==> src/rtl/clb_config_loader.sv <==
// Column configuration sequencer: takes host words over valid/ready, shifts them
// LSB-first into the CLB tile chain, then strobes set so every tile commits together.
module clb_config_loader #(
  parameter int CHAIN_LEN  = 1024,
  parameter int WORD_W     = 32,
  parameter int SET_CYCLES = 1,
  localparam int BL_W      = $clog2(CHAIN_LEN + 1)
) (
  input  logic              clk,
  input  logic              rst,
  input  logic              start,
  input  logic [WORD_W-1:0] cfg_data,
  input  logic              cfg_valid,
  output logic              cfg_ready,
  output logic              cen,
  output logic              shift_out,
  output logic              set_out,
  output logic              busy,
  output logic              done,
  output logic [BL_W-1:0]   bits_left
);

  localparam int WC_W = $clog2(WORD_W + 1);
  localparam int SC_W = $clog2(SET_CYCLES + 1);

  typedef enum logic [2:0] {
    S_IDLE,
    S_FETCH,
    S_SHIFT,
    S_SET,
    S_DONE
  } state_t;

  state_t            state;
  logic [WORD_W-1:0] shreg;
  logic [WC_W-1:0]   word_cnt;
  logic [SC_W-1:0]   set_cnt;
  logic [31:0]       bits_left_ext;
  logic [31:0]       word_take;

  // The last word of the chain may be partial: only min(WORD_W, bits_left) bits go out.
  always_comb begin
    bits_left_ext = 32'(bits_left);
    word_take     = (bits_left_ext >= 32'(WORD_W)) ? 32'(WORD_W) : bits_left_ext;
  end

  // shift_out is presented one cycle ahead of the chain edge that captures it, so
  // the current bit lives in shift_out and shreg holds only the bits still to come.
  always_ff @(posedge clk or posedge rst) begin
    if (rst) begin
      state     <= S_IDLE;
      shreg     <= '0;
      word_cnt  <= '0;
      set_cnt   <= '0;
      bits_left <= '0;
      cfg_ready <= 1'b0;
      cen       <= 1'b0;
      shift_out <= 1'b0;
      set_out   <= 1'b0;
      busy      <= 1'b0;
      done      <= 1'b0;
    end else begin
      case (state)
        S_IDLE: begin
          if (start) begin
            state     <= S_FETCH;
            bits_left <= BL_W'(CHAIN_LEN);
            busy      <= 1'b1;
            cfg_ready <= 1'b1;
          end
        end

        S_FETCH: begin
          if (cfg_valid && cfg_ready) begin
            state     <= S_SHIFT;
            shreg     <= cfg_data >> 1;
            shift_out <= cfg_data[0];
            word_cnt  <= WC_W'(word_take);
            cen       <= 1'b1;
            cfg_ready <= 1'b0;
          end
        end

        S_SHIFT: begin
          bits_left <= bits_left - BL_W'(1);
          word_cnt  <= word_cnt - WC_W'(1);
          if (word_cnt == WC_W'(1)) begin
            cen       <= 1'b0;
            shift_out <= 1'b0;
            shreg     <= '0;
            if (bits_left == BL_W'(1)) begin
              state   <= S_SET;
              set_out <= 1'b1;
              set_cnt <= SC_W'(SET_CYCLES);
            end else begin
              state     <= S_FETCH;
              cfg_ready <= 1'b1;
            end
          end else begin
            shift_out <= shreg[0];
            shreg     <= shreg >> 1;
          end
        end

        S_SET: begin
          set_cnt <= set_cnt - SC_W'(1);
          if (set_cnt == SC_W'(1)) begin
            state   <= S_DONE;
            set_out <= 1'b0;
            done    <= 1'b1;
          end
        end

        S_DONE: begin
          state <= S_IDLE;
          done  <= 1'b0;
          busy  <= 1'b0;
        end

        default: begin
          state     <= S_IDLE;
          cfg_ready <= 1'b0;
          cen       <= 1'b0;
          shift_out <= 1'b0;
          set_out   <= 1'b0;
          busy      <= 1'b0;
          done      <= 1'b0;
        end
      endcase
    end
  end

endmodule

==> config.mk <==
export PLATFORM = ihp-sg13g2
export DESIGN_NAME = clb_config_loader
export DESIGN_NICKNAME = d
export VERILOG_FILES = /design/src/rtl/clb_config_loader.sv
export SDC_FILE = /design/constraint.sdc
export NUM_CORES = 1
export LEC_CHECK = 0
export BUFFER_PORTS_ARGS = -buffer_cell sg13g2_buf_2
export CAP_MARGIN = 10
export CORE_ASPECT_RATIO = 1.2
export CORE_MARGIN = 20
export CORE_UTILIZATION = 45
export DETAILED_ROUTE_END_ITERATION = 6
export PLACE_DENSITY = 0.7
export REMOVE_ABC_BUFFERS = 1
export SYNTH_ARGS = -nofsm -noshare
export SYNTH_HDL_FRONTEND = slang
export SYNTH_SLANG_ARGS = --single-unit
==> constraint.sdc <==
create_clock -name clk -period 2.7 [get_ports clk]
set_input_delay 0.135 -clock clk [delete_from_list [all_inputs] [get_ports clk]]
set_output_delay 0.135 -clock clk [all_outputs]
set_load 0.005 [all_outputs]
Yosys cells after proc, flatten, opt, wreduce, memory -nomap -nowiden --
Index checks and enable logic that the tools add are counted.
Word-level totals: register bits after elaboration 59, input port bits 36, output and inout port bits 17, word-level logic and storage cells 85
Cells by class: add/subtract/negate cells 3, $lt $le $gt $ge 1, eq/ne operators 12, muxes and demuxes 33, bitwise operators 5, reduce and logical (&&, ||, !) cells 20
Operator list (count):
- case mux 32 bit (2 select lines) | 1
- 2-to-1 mux 32 bit | 1
- 2-to-1 mux 31 bit | 1
- case mux 11 bit (2 select lines) | 1
- 2-to-1 mux 1 bit | 12
- 2-to-1 mux 3 bit | 4
- 2-to-1 mux 6 bit | 2
- != test 2 bit, second input constant | 6
- case mux 3 bit (4 select lines) | 1
- case mux 6 bit (2 select lines) | 1
- OR reduction 3 bit | 4
- equality test 11 x 1 -> 1 bit, second input constant | 1
- greater-or-equal comparator 11 x 6 -> 1 bit, second input constant | 1
- 2-to-1 mux 11 bit | 1
- subtractor 11 x 1 -> 11 bit, second input constant | 1
- AND reduction 2 bit | 5
- case mux 1 bit (3 select lines) | 3
- AND reduction 4 bit | 2
- equality test 3 x 2 -> 1 bit, second input constant | 2
- equality test 6 x 1 -> 1 bit, second input constant | 1
- case mux 1 bit (2 select lines) | 3
- AND reduction 3 bit | 2
- nonzero test 2 bit | 3
- subtractor 6 x 1 -> 6 bit, second input constant | 1
- 10 further kinds | 14

Longest topological paths before layout --
Gate-level depths: netlist of the first run.
depth after elaboration 4, mapped depth 7, mapped depth without buffers 4

Worst setup path before layout of the first run --
OpenSTA, ideal clock, no wires.
path kind register -> register, from register state[0], to register bits_left[10], setup time 0.118 ns, arrival time 1.007 ns, data required time 2.582 ns, setup slack 1.575 ns, stages on the path, launching flop included 6, buffers on the path 1, period minus slack after synthesis 1.125 ns, cells stage by stage dfrbpq_1 buf_8 nor4_2 nand4_1 or3_1 mux2_1
On the way: longest elaborated chain between the ends 3, elaborated cells on any way between the ends 6, those cells by class 2 x eq/ne; 1 x mux; 3 x reduce/logical
Ends and longest elaborated chain:
- from (decl) | RTL line 34 | state_t state;
- from (signal assigned) | RTL line 51 | state <= S_IDLE;
- from (signal assigned) | RTL line 66 | state <= S_FETCH;
- from (signal assigned) | RTL line 75 | state <= S_SHIFT;
- equality test 3 x 2 -> 1 bit or zero test 3 bit (tied branches) | RTL line 63 | case (state)
- nonzero test 2 bit (no line) or != test 2 bit (tied branches)
- AND reduction 2 bit (no line)
- to (signal assigned) | RTL line 67 | bits_left <= BL_W'(CHAIN_LEN);
- to (signal assigned) | RTL line 85 | bits_left <= bits_left - BL_W'(1);
- to (decl) | RTL line 20 | output logic [BL_W-1:0] bits_left
Several ways; a longest one is shown, not always the timed one. A chain may end at the register's enable or synchronous reset.

Worst setup path in the final report of the first run --
from register state[1], to register shreg[4]
On the way: longest elaborated chain between the ends 3, elaborated cells on any way between the ends 6, those cells by class 3 x eq/ne; 1 x mux; 2 x reduce/logical
Ends and longest elaborated chain:
- equality test 3 x 1 -> 1 bit or equality test 3 x 2 -> 1 bit (tied branches) | RTL line 63
- != test 2 bit (no line) or nonzero test 2 bit (tied branches)
- AND reduction 2 bit (no line)
- to (signal assigned) | RTL line 76 | shreg <= cfg_data >> 1;
- to (signal assigned) | RTL line 101 | shreg <= shreg >> 1;
- to (decl) | RTL line 35 | logic [WORD_W-1:0] shreg;
Several ways; a longest one is shown, not always the timed one.

==> PnR_summary.wiki, run 1 <==
{| class="wikitable"
! Metric !! Value
|-
| Max Cap Violations || 0
|-
| Worst path required time || 2.91 ns
|-
| Crit. End Element || register
|-
| Detailed Route Iter0 Violations || 131
|-
| Vias/cell || 5.919
|-
| Power density cells || 515.0 nW/µm²
|-
| N_diodes || 0
|-
| Start-to-end type of the worst setup path || register to register
|-
| Endpoint of the worst register-to-register path || shreg[4]
|-
| Result of the run || finished with violations
|-
| Routed wirelength normalized by instance count || 23.28 µm
|-
| Final TNS setup || 0 ns
|-
| HPWL after detailed placement || 7890 µm
|-
| CP endpoint || shreg[4]
|-
| Share of post-route cells with drive strength above 1 || 0.1586
|-
| Number of buffers added on ports || 52
|-
| Share of total power in sequential cells || 0.531
|-
| Total via count after detailed routing || 2687
|-
| Floorplan die area || 22310 µm²
|-
| Share of the yosys chip area belonging to registers || 0.5291
|-
| Crit share post-route || 0.6004
|-
| Unrepaired setup endpoints after global routing || false
|-
| Maximum fanout along the worst path || 8
|-
| Ys flop type || sg13g2_dfrbpq_1
|-
| Kind of start point of the critical path || register
|-
| Height of the chip || 159.7 µm
|-
| Netlist area before placement || 5371 µm²
|-
| Final RePlAce weighted congestion || 0.5078
|-
| Starting utilization of the core area || 0.4767
|-
| Switching part of the total || 0.2735
|-
| Post-CTS Repair Setup Buffers || 0
|-
| Register bit count reported by yosys || 58
|-
| Warning count from the yosys run || 1
|-
| Setup slack, reg-to-reg || 1.08 ns
|-
| Standard-cell rows || 30
|-
| Num ports || 53
|-
| Final hold violation count || 0
|-
| Vias in the first global route || 2794
|-
| Tot GR Track Use || 0.06649
|-
| CTS H-tree lvls || 4
|-
| Leading post-synthesis cells by cell area || sg13g2_dfrbpq_1 53%, sg13g2_a21oi_1 12%, sg13g2_nor2_1 5.8%, sg13g2_nor3_1 5.2%, sg13g2_buf_1 3.1%
|-
| Synthesis-to-finish area growth || 25.61%
|-
| Minimum period implied by the final worst setup slack || 1.621 ns
|-
| Pre-CTS WS || 1.116 ns
|-
| First-pass GRT wire length || 16920 µm
|-
| Reg2Reg Launch Point || state[1]
|-
| Leakage Power || 329.4 nW
|-
| Endpoints failing setup || 0
|-
| Max rail drop VDD || 5043 µV
|-
| DRC violation count after routing || 0
|-
| Post-detailed-placement cell area || 5929 µm²
|-
| Slew headroom || 0.7849
|-
| Count of pins over their slew limit || 0
|-
| Final ANT Viol Nets || 0
|-
| Master cell of the clock root buffer || sg13g2_buf_4
|-
| Clock network fraction of total power || 0.203
|-
| Post-synthesis area per instance || 15.75 µm²
|-
| Number of clock sinks || 58
|-
| DRT Wirelength || 10570 µm
|-
| Proportion of power drawn by combinational gates || 0.267
|-
| Number of clock buffers inserted by TritonCTS || 17
|-
| Signal arrival time at the worst endpoint || 1.83 ns
|-
| Die X || 139.7 µm
|-
| Layout net count || 486
|-
| Number of antenna violations at the first check in global routing || 0
|-
| Launching instance or port of the critical path || state[1]
|-
| List of most frequent post-synthesis cells || 69 x sg13g2_a21oi_1, 58 x sg13g2_dfrbpq_1, 43 x sg13g2_nor2_1
|-
| Switching component of the power || 0.9499 mW
|-
| Post-layout worst setup margin || 1.079 ns
|-
| Design area || 6746 µm²
|-
| Clock transition at the registers of the reported paths || 0.03 ns
|-
| Number of detailed-route iterations in the first pass || 4
|-
| FMAX || 616.9 MHz
|-
| Number of standard cells after synthesis || 341
|-
| CTS tree || built
|-
| Buffer depth of the longest clock path || 2
|-
| Area inside the core boundary || 11270 µm²
|-
| Share of Yosys cell area claimed by the top area cell type || 0.5291
|-
| GRT overflow || 0
|-
| Pin count of the biggest net entering global routing || 17
|-
| Library cell with the largest summed area after synthesis || sg13g2_dfrbpq_1
|-
| Clock latency reported for the late side of the worst-skew pair || 0.33 ns
|-
| Internal || 2.524 mW
|-
| Number of tap cells added at floorplan || 0
|-
| Cell with the most instances after synthesis || sg13g2_a21oi_1
|-
| Count of cells along the worst register-to-register path || 9
|-
| Max-fanout violation count || 1
|-
| Worst setup skew after layout || 0.005812 ns
|-
| Class of the tightest hold or removal check || input port to register
|-
| Post-synth cell types || 27
|-
| Failing checks || max-fanout violations
|-
| Actual slew at the worst max-slew pin || 0.5394 ns
|}
-- metrics by stage --
step / hold WS, ns / instances / util / power, mW
floorplan: 0.2453 / 317 / - / 2.395
global placement: 0.2754 / 407 / 0.5262 / 2.733
detailed placement: 0.2786 / 407 / 0.5262 / 2.758
CTS: 0.0002709 / 449 / 0.5915 / 3.485
global route: 0.009842 / 454 / 0.5987 / 3.673
finish: 0.006775 / 454 / 0.5987 / 3.474
-- what timing repair did --
action                                  4_1_cts  5_1_grt
gates resized for setup                       0        0
endpoints found under the setup margin        0        0
hold buffers                                 19        5
endpoints found under the hold margin        19        5
-- state kept, by name, indices dropped and copies added (netlist names) --
| name | flops |
|---|---|
| bits_left | 11 |
| busy | 1 |
| cen | 1 |
| cfg_ready | 1 |
| done | 1 |
| set_cnt | 1 |
| set_out | 1 |
| shift_out | 1 |
| shreg | 31 |
| state | 3 |
| word_cnt | 6 |
-- power groups by stage --
stage,registers (mW),logic [mW],clock network [mW]
floorplan,1.82,0.573,0
global placement,1.84,0.888,0
detailed placement,1.85,0.904,0
CTS,1.84,0.926,0.714
global route,1.87,1.05,0.752
finish,1.84,0.926,0.705
-- cells in the final DEF, fill, tap and decap left out, types with 4 or more instances in the layout --
master / Yosys / final
sg13g2_nor3_1: 31 / 31
sg13g2_dfrbpq_1: 58 / 58
sg13g2_a21oi_1: 69 / 69
sg13g2_nand2_1: 19 / 19
sg13g2_mux2_1: 4 / 4
sg13g2_buf_2: 0 / 53
sg13g2_dlygate4sd3_1: 0 / 24
sg13g2_nand2b_1: 5 / 5
sg13g2_nand3_1: 14 / 14
sg13g2_inv_1: 13 / 19
sg13g2_nor2_1: 43 / 43
sg13g2_buf_8: 1 / 16
sg13g2_buf_1: 23 / 37
sg13g2_or2_1: 7 / 7
sg13g2_nand3b_1: 4 / 4
sg13g2_a21o_1: 5 / 5
sg13g2_o21ai_1: 18 / 18
-- worst max-delay path, stage by stage, from the launching register on --
cell and delay (ns):
sg13g2_dfrbpq_1 0.23, sg13g2_buf_1 0.14, sg13g2_buf_1 0.15, sg13g2_nor2b_2 0.19
sg13g2_nand2_1 0.17, sg13g2_buf_1 0.16, sg13g2_buf_1 0.13, sg13g2_buf_1 0.16
sg13g2_a21oi_1 0.11, sg13g2_nor3_1 0.06
-- final cells by class --
type                       count  area, µm²
fill                         592       4521
clock buffer                  17      391.9
clock inverter                 6      32.66
sequential                    58       2841
multi-input combinational    246       2268
timing repair buffer         114       1141
inverter                      13      70.76
-- routing by layer --
layer,GRT usage,vias to the layer above,routed length (µm)
Metal1,-,1454,-
Metal2,0.1684,1202,5826
Metal3,0.1049,31,4559
Metal4,0,0,182
Metal5,0,-,0
-- how the worst min path moves through the flow --
stage                            start  slack (ns)   endpoint  cells past startpoint
after global routing      cfg_data[26]        0.01  shreg[25]                      3
after floorplan           cfg_data[31]        0.25  shreg[30]                      2
after CTS                 cfg_data[28]      0.0003  shreg[27]                      3
after detailed placement      shreg[3]        0.28   shreg[3]                      2
final                     cfg_data[27]       0.007  shreg[26]                      3
after global placement        shreg[3]        0.28   shreg[3]                      2
-- logic make-up after synthesis --
family	synth area share
xor gates and xnor gates	0.002703
buffers and inverters	0.04865
muxes	0.01351
AOI/OAI and AO/OA	0.1730
DFF	0.5291
and+or+nand+nor	0.2331
No activity file was read; power rests on OpenSTA's default activity.
==> inputs of run 2 (changes only) <==
==> constraint.sdc (replaced) <==
create_clock -name clk -period 1.5 [get_ports clk]
set_input_delay 0.075 -clock clk [delete_from_list [all_inputs] [get_ports clk]]
set_output_delay 0.075 -clock clk [all_outputs]
set_load 0.005 [all_outputs]
==> run 2 against run 1 <==
Effect of this change: the run still ends with max-fanout violations unresolved; non-clock buffer count is 24 higher; worst hold slack better by 0.017 ns; sequential power is 80% higher; die area stayed put; register-to-register slack worse by 0.89 ns; cell count is 5.3% higher; first-iteration DRC count is 32% higher; wire length is 4.5% higher; global-route usage is 0.48 points higher; largest power group unchanged.
==> PnR_summary.wiki, run 2 (synthesis gave the netlist of run 1 again) <==
{| class="wikitable"
! Metric !! Value
|-
| Result of the run || finished with violations
|-
| Failing checks || max-fanout violations
|-
| Routed wirelength normalized by instance count || 23.10 µm
|-
| Max-fanout violation count || 1
|-
| Max Cap Violations || 0
|-
| Endpoint of the worst register-to-register path || shreg[11]
|-
| Final TNS setup || 0 ns
|-
| Final worst hold slack || 0.02338 ns
|-
| Class of the tightest hold or removal check || input port to register
|-
| Reg2Reg Launch Point || state[0]
|-
| Height of the chip || 159.7 µm
|-
| Minimum period implied by the final worst setup slack || 1.312 ns
|-
| DRC violation count after routing || 0
|-
| Final ANT Viol Nets || 0
|-
| Count of pins over their slew limit || 0
|-
| Kind of start point of the critical path || register
|-
| Crit-path cells || nor2_1, a21oi_1, buf_1, a21oi_1, nor3_1
|-
| Metal3 track utilization from global routing || 0.1090
|-
| Actual slew at the worst max-slew pin || 0.4280 ns
|-
| Buffer depth of the longest clock path || 2
|-
| Num ports || 53
|-
| Dominant delay contributor by cell family on the critical path || compound AO/OA/AOI/OAI gates
|-
| Biggest register || shreg
|-
| Master cell of the clock root buffer || sg13g2_buf_4
|-
| Layout net count || 510
|-
| GRT overflow || 0
|-
| Share of post-route cells with drive strength above 1 || 0.1632
|-
| Endpoint, Worst Hold || cfg_ready
|-
| Power density cells || 912.4 nW/µm²
|-
| Pin count of the biggest net entering global routing || 17
|-
| FMAX || 762.1 MHz
|-
| N_diodes || 0
|-
| Cts repair resizes || 0
|-
| Die X || 139.7 µm
|-
| Vias/cell || 5.935
|-
| Most frequent standard cell in the layout excluding fill and tap cells || sg13g2_a21oi_1
|-
| Worst setup skew after layout || 0.004065 ns
|-
| Detailed Route Iter0 Violations || 173
|-
| Number of antenna violations at the first check in global routing || 0
|-
| Maximum fanout along the worst path || 8
|-
| Final RePlAce weighted congestion || 0.5074
|-
| Length of routed Metal4 wiring || 250 µm
|-
| Detail Route Metal3 WL || 4781 µm
|-
| Number of buffers added on ports || 52
|-
| Crit. End Element || register
|-
| CTS H-tree lvls || 4
|-
| Starting utilization of the core area || 0.4767
|-
| Number of clock buffers inserted by TritonCTS || 17
|-
| Total via count after detailed routing || 2837
|-
| Clock latency reported for the late side of the worst-skew pair || 0.33 ns
|-
| CTS tree || built
|-
| Metal4 demand-to-capacity share in global routing || 0.003714
|-
| Largest incremental delay on the critical path || 0.37 ns
|-
| PnR Total Power || 6.416 mW
|-
| Setup slack, reg-to-reg || 0.19 ns
|-
| Buffering stage count on the worst path with inverters included || 1
|-
| Metal2 track demand over resource || 0.1812
|-
| Flip-flop count of the largest register, all copies and words added || 31
|-
| Start-to-end type of the worst setup path || register to register
|-
| Number of detailed-route iterations in the first pass || 4
|-
| Crit share post-route || 0.8747
|-
| Metal2 wire length || 6008 µm
|-
| Number of tap cells added at floorplan || 0
|-
| Number of clock sinks || 58
|-
| Leakage Power || 316.0 nW
|-
| Area inside the core boundary || 11270 µm²
|-
| Unrepaired setup endpoints after global routing || false
|-
| Commonest non-fill, non-tap cells in the layout || 69 x sg13g2_a21oi_1, 58 x sg13g2_dfrbpq_1, 57 x sg13g2_buf_2
|-
| Post-detailed-placement cell area || 6086 µm²
|-
| Clock transition at the registers of the reported paths || 0.03 ns
|-
| Top flop regs || shreg x31, bits_left x11, word_cnt x6
|-
| Slowest stage cell on the critical path || sg13g2_a21oi_1
|-
| Floorplan die area || 22310 µm²
|-
| Synthesis-to-finish area growth || 30.95%
|-
| Vias in the first global route || 2962
|-
| Count of cells along the worst register-to-register path || 5
|-
| Tot GR Track Use || 0.07125
|-
| Design area || 7033 µm²
|-
| DRT Wirelength || 11040 µm
|-
| Slew headroom || 0.8293
|-
| Worst path required time || 1.69 ns
|-
| Layer with the highest usage || Metal2
|-
| Final core utilization || 0.6242
|-
| Max rail drop VDD || 5641 µV
|-
| HPWL after detailed placement || 8195 µm
|-
| First-pass GRT wire length || 18060 µm
|-
| Cell type with the highest occurrence count on the critical path || sg13g2_a21oi_1
|-
| Worst hold path stage count || 4
|-
| HP Start || cfg_valid
|-
| Standard-cell rows || 30
|-
| Signal arrival time at the worst endpoint || 1.50 ns
|-
| Final hold violation count || 0
|-
| Endpoints failing setup || 0
|}
## run 2: cell count changes in the layout (fill, tap and decap cells not counted), sizes merged
| cell | previous run | this run |
|---|---|---|
| buf | 107 | 123 |
| dlygate4sd3 | 24 | 32 |
## run 2: worst max path at each step
| stage | to | from | cells after the start |
|---|---|---|---|
| floorplan | shreg[0] | state[1] | 4 |
| CTS | shreg[17] | state[1] | 6 |
| global placement | shreg[27] | state[0] | 5 |
| detailed placement | shreg[17] | state[1] | 6 |
| global route | shreg[11] | state[1] | 5 |
| finish | shreg[11] | state[0] | 5 |
## run 2: per-layer routing
metal   vias up  share of wire
Metal1     1508              -
Metal2     1274           0.54
Metal3       55           0.43
Metal4        0          0.023
Metal5        -              0
## run 2: tightest hold or removal path, delay by kind of cell
family,cells,cell delay [ns]
simple gates,1,0.04
buf+inv,1,0.07
compound gates,2,0.10
## run 2: where the power goes
group	internal [mW]	switching (mW)
clock	0.814	0.447
combinational	0.851	0.985
sequential	3.00	0.322
total	4.66	1.75
## run 2: cell type report
type / instances / area [µm²]
clock buffers: 17 / 391.9
flip-flops and latches: 58 / 2841
multi-input cells: 246 / 2268
repair buffers: 138 / 1428
clock inverters: 6 / 32.66
fillers: 581 / 4235
inverters: 13 / 70.76
## run 2: what timing repair did
item                      CTS  global route
setup buffers               0             0
hold endpoints to repair   32             0
hold buffers               32             0
## run 2: stage by stage
| step | setup slack [ns] | instances |
|---|---|---|
| 2_1_floorplan | -0.1110 | 317 |
| 3_3_place_gp | 0.2911 | 423 |
| 3_5_place_dp | 0.2419 | 423 |
| 4_1_cts | 0.2346 | 478 |
| 5_1_grt | 0.08178 | 478 |
| 6_report | 0.1879 | 478 |
==> inputs of run 3 (changes only) <==
--- a/config.mk
+++ b/config.mk
@@ -11,7 +11,7 @@
 export CORE_MARGIN = 20
 export CORE_UTILIZATION = 45
 export DETAILED_ROUTE_END_ITERATION = 6
-export PLACE_DENSITY = 0.7
+export PLACE_DENSITY = 0.67
 export REMOVE_ABC_BUFFERS = 1
 export SYNTH_ARGS = -nofsm -noshare
 export SYNTH_HDL_FRONTEND = slang
==> constraint.sdc (replaced) <==
create_clock -name clk -period 1.6 [get_ports clk]
set_input_delay 0.08 -clock clk [delete_from_list [all_inputs] [get_ports clk]]
set_output_delay 0.08 -clock clk [all_outputs]
set_load 0.005 [all_outputs]
==> run 3 against run 2 <==
Effect of this change: the flow still finishes with violations (max-fanout violations); sequential power is 6.3% lower; sequential share of layout area is 0.41 points higher; wire length is 2.1% higher; via count is 2.3% higher; register-to-register slack better by 0.096 ns; critical endpoint is now shreg[21]; highest routed layer unchanged.
==> PnR_summary.wiki, run 3 (synthesis gave the netlist of run 1 again) <==
{| class="wikitable"
! Metric !! Value
|-
| GRT overflow || 0
|-
| Metal2 wire length || 6053 µm
|-
| Clock latency reported for the late side of the worst-skew pair || 0.33 ns
|-
| Fillers || 597
|-
| Synthesis-to-finish area growth || 29.63%
|-
| Post-CTS Repair Setup Buffers || 0
|-
| Slowest stage cell on the critical path || sg13g2_nand3_1
|-
| FMAX || 759.9 MHz
|-
| Detailed Route Iter0 Violations || 296
|-
| Pin count of the biggest net entering global routing || 17
|-
| Class of the tightest hold or removal check || input port to register
|-
| Pre-CTS WS || 0.3050 ns
|-
| Highest metal layer with signal wires || Metal4
|-
| Count of pins over their slew limit || 0
|-
| Start-to-end type of the worst setup path || register to register
|-
| Biggest register || shreg
|-
| Share of post-route cells with drive strength above 1 || 0.1610
|-
| Minimum period implied by the final worst setup slack || 1.316 ns
|-
| Detail Route Metal3 WL || 4721 µm
|-
| Max Cap Violations || 0
|-
| Number of clock buffers inserted by TritonCTS || 17
|-
| Max-fanout violation count || 1
|-
| N_diodes || 0
|-
| Crit-path cells || nor3_1, nand3_1, buf_2, buf_1, a21oi_1, nor3_1
|-
| Worst path required time || 1.82 ns
|-
| Die X || 139.7 µm
|-
| Num ports || 53
|-
| Standard-cell rows || 30
|-
| Number of detailed-route iterations in the first pass || 4
|-
| Top flop regs || shreg x31, bits_left x11, word_cnt x6
|-
| HPWL after detailed placement || 8176 µm
|-
| Final ANT Viol Nets || 0
|-
| Master cell of the clock root buffer || sg13g2_buf_4
|-
| Final hold violation count || 0
|-
| Routed wirelength normalized by instance count || 23.89 µm
|-
| Crit. End Element || register
|-
| Largest incremental delay on the critical path || 0.26 ns
|-
| Final RePlAce weighted congestion || 0.5100
|-
| DRT Wirelength || 11280 µm
|-
| Endpoints failing setup || 0
|-
| Final worst hold slack || 0.02613 ns
|-
| Commonest non-fill, non-tap cells in the layout || 69 x sg13g2_a21oi_1, 58 x sg13g2_dfrbpq_1, 56 x sg13g2_buf_2
|-
| Number of antenna violations at the first check in global routing || 0
|-
| Leakage Power || 316.7 nW
|-
| Power density cells || 855.1 nW/µm²
|-
| Maximum fanout along the worst path || 8
|-
| Dpl cells || 418
|-
| Floorplan die area || 22310 µm²
|-
| Area of the multi-input gates || 2268 µm²
|-
| Clock transition at the registers of the reported paths || 0.03 ns
|-
| Result of the run || finished with violations
|-
| Post-layout instance count excluding filler cells || 472
|-
| Length of routed Metal4 wiring || 500 µm
|-
| Crit share post-route || 0.8225
|-
| Height of the chip || 159.7 µm
|-
| Number of tap cells added at floorplan || 0
|-
| Failing checks || max-fanout violations
|-
| DRC violation count after routing || 0
|-
| First-pass GRT wire length || 18040 µm
|-
| Layout net count || 504
|-
| Number of clock sinks || 58
|-
| Slew headroom || 0.8824
|-
| Flip-flop count of the largest register, all copies and words added || 31
|-
| Worst setup skew after layout || 0.009228 ns
|-
| CTS H-tree lvls || 4
|-
| Max rail drop VDD || 7070 µV
|-
| Area inside the core boundary || 11270 µm²
|-
| Post-layout worst setup margin || 0.2840 ns
|-
| Cell type with the highest occurrence count on the critical path || sg13g2_nor3_1
|-
| Actual slew at the worst max-slew pin || 0.2949 ns
|-
| Register Area || 2841 µm²
|-
| CTS tree || built
|-
| Unrepaired setup endpoints after global routing || false
|-
| Signal arrival time at the worst endpoint || 1.53 ns
|-
| Vias/cell || 6.150
|-
| Tot GR Track Use || 0.07102
|-
| Number of buffers added on ports || 52
|-
| Most frequent standard cell in the layout excluding fill and tap cells || sg13g2_a21oi_1
|-
| Buffer depth of the longest clock path || 2
|-
| Total via count after detailed routing || 2903
|-
| Final TNS setup || 0 ns
|-
| Vias in the first global route || 2891
|-
| Starting utilization of the core area || 0.4767
|-
| Kind of start point of the critical path || register
|}
==> run 3: cell types whose count changed in the layout (fill, tap and decap cells not counted) <==
cell / delta
sg13g2_dlygate4sd3_1: -1
sg13g2_buf_8: -1
sg13g2_buf_2: -1
sg13g2_buf_1: -3
==> run 3: worst paths after layout <==
path / start / endpoint / slack (ns) / cells after the start
worst max-delay path: word_cnt[2] / shreg[21] / 0.28 / 6
worst min-delay path: cfg_valid / cfg_ready / 0.03 / 4
worst max register to register: word_cnt[2] / shreg[21] / 0.28 / 6
worst min register to register: shreg[12] / shreg[12] / 0.28 / 2
max in group asynchronous: rst / word_cnt[5] / 1.04 / 4
min in group asynchronous: rst / busy / 0.08 / 2
==> run 3: what timing repair did <==
item / 4_1_cts / 5_1_grt
hold buffers: 31 / 0
gates resized for setup: 0 / 0
endpoints found under the hold margin: 31 / 0
==> run 3: where the power goes <==
part / internal, mW / switching [mW]
logic: 0.733 / 0.921
registers: 2.81 / 0.299
clock network: 0.763 / 0.427
==> run 3: final cells by class <==
type | count | share of cell area
clock buffers | 17 | 0.05629
clock inverters | 6 | 0.004691
inverters | 13 | 0.01016
multi-input cells | 246 | 0.3258
flip-flops and latches | 58 | 0.4081
repair buffers | 132 | 0.1949
==> run 3: critical path, delay by kind of cell, from the launching register on <==
kind,cells,cell delay (ns)
AND/OR/NAND/NOR,3,0.53
AO/OA/AOI/OAI,1,0.12
buffers and inverters,2,0.34
flip-flops,1,0.20
==> run 3: through the flow <==
| step | cell area (µm²) | util | power, mW |
|---|---|---|---|
| after floorplan | 5180 | - | 4.041 |
| after global placement | 6031 | 0.5353 | 4.675 |
| after detailed placement | 6031 | 0.5353 | 4.727 |
| after CTS | 6962 | 0.6179 | 5.972 |
| after global routing | 6962 | 0.6179 | 6.297 |
| final | 6962 | 0.6179 | 5.953 |
==> run 3: metal layers <==
layer	up-vias	track usage
Metal1	1502	-
Metal4	0	0
Metal3	93	0.1041
Metal2	1308	0.1903
Metal5	-	0
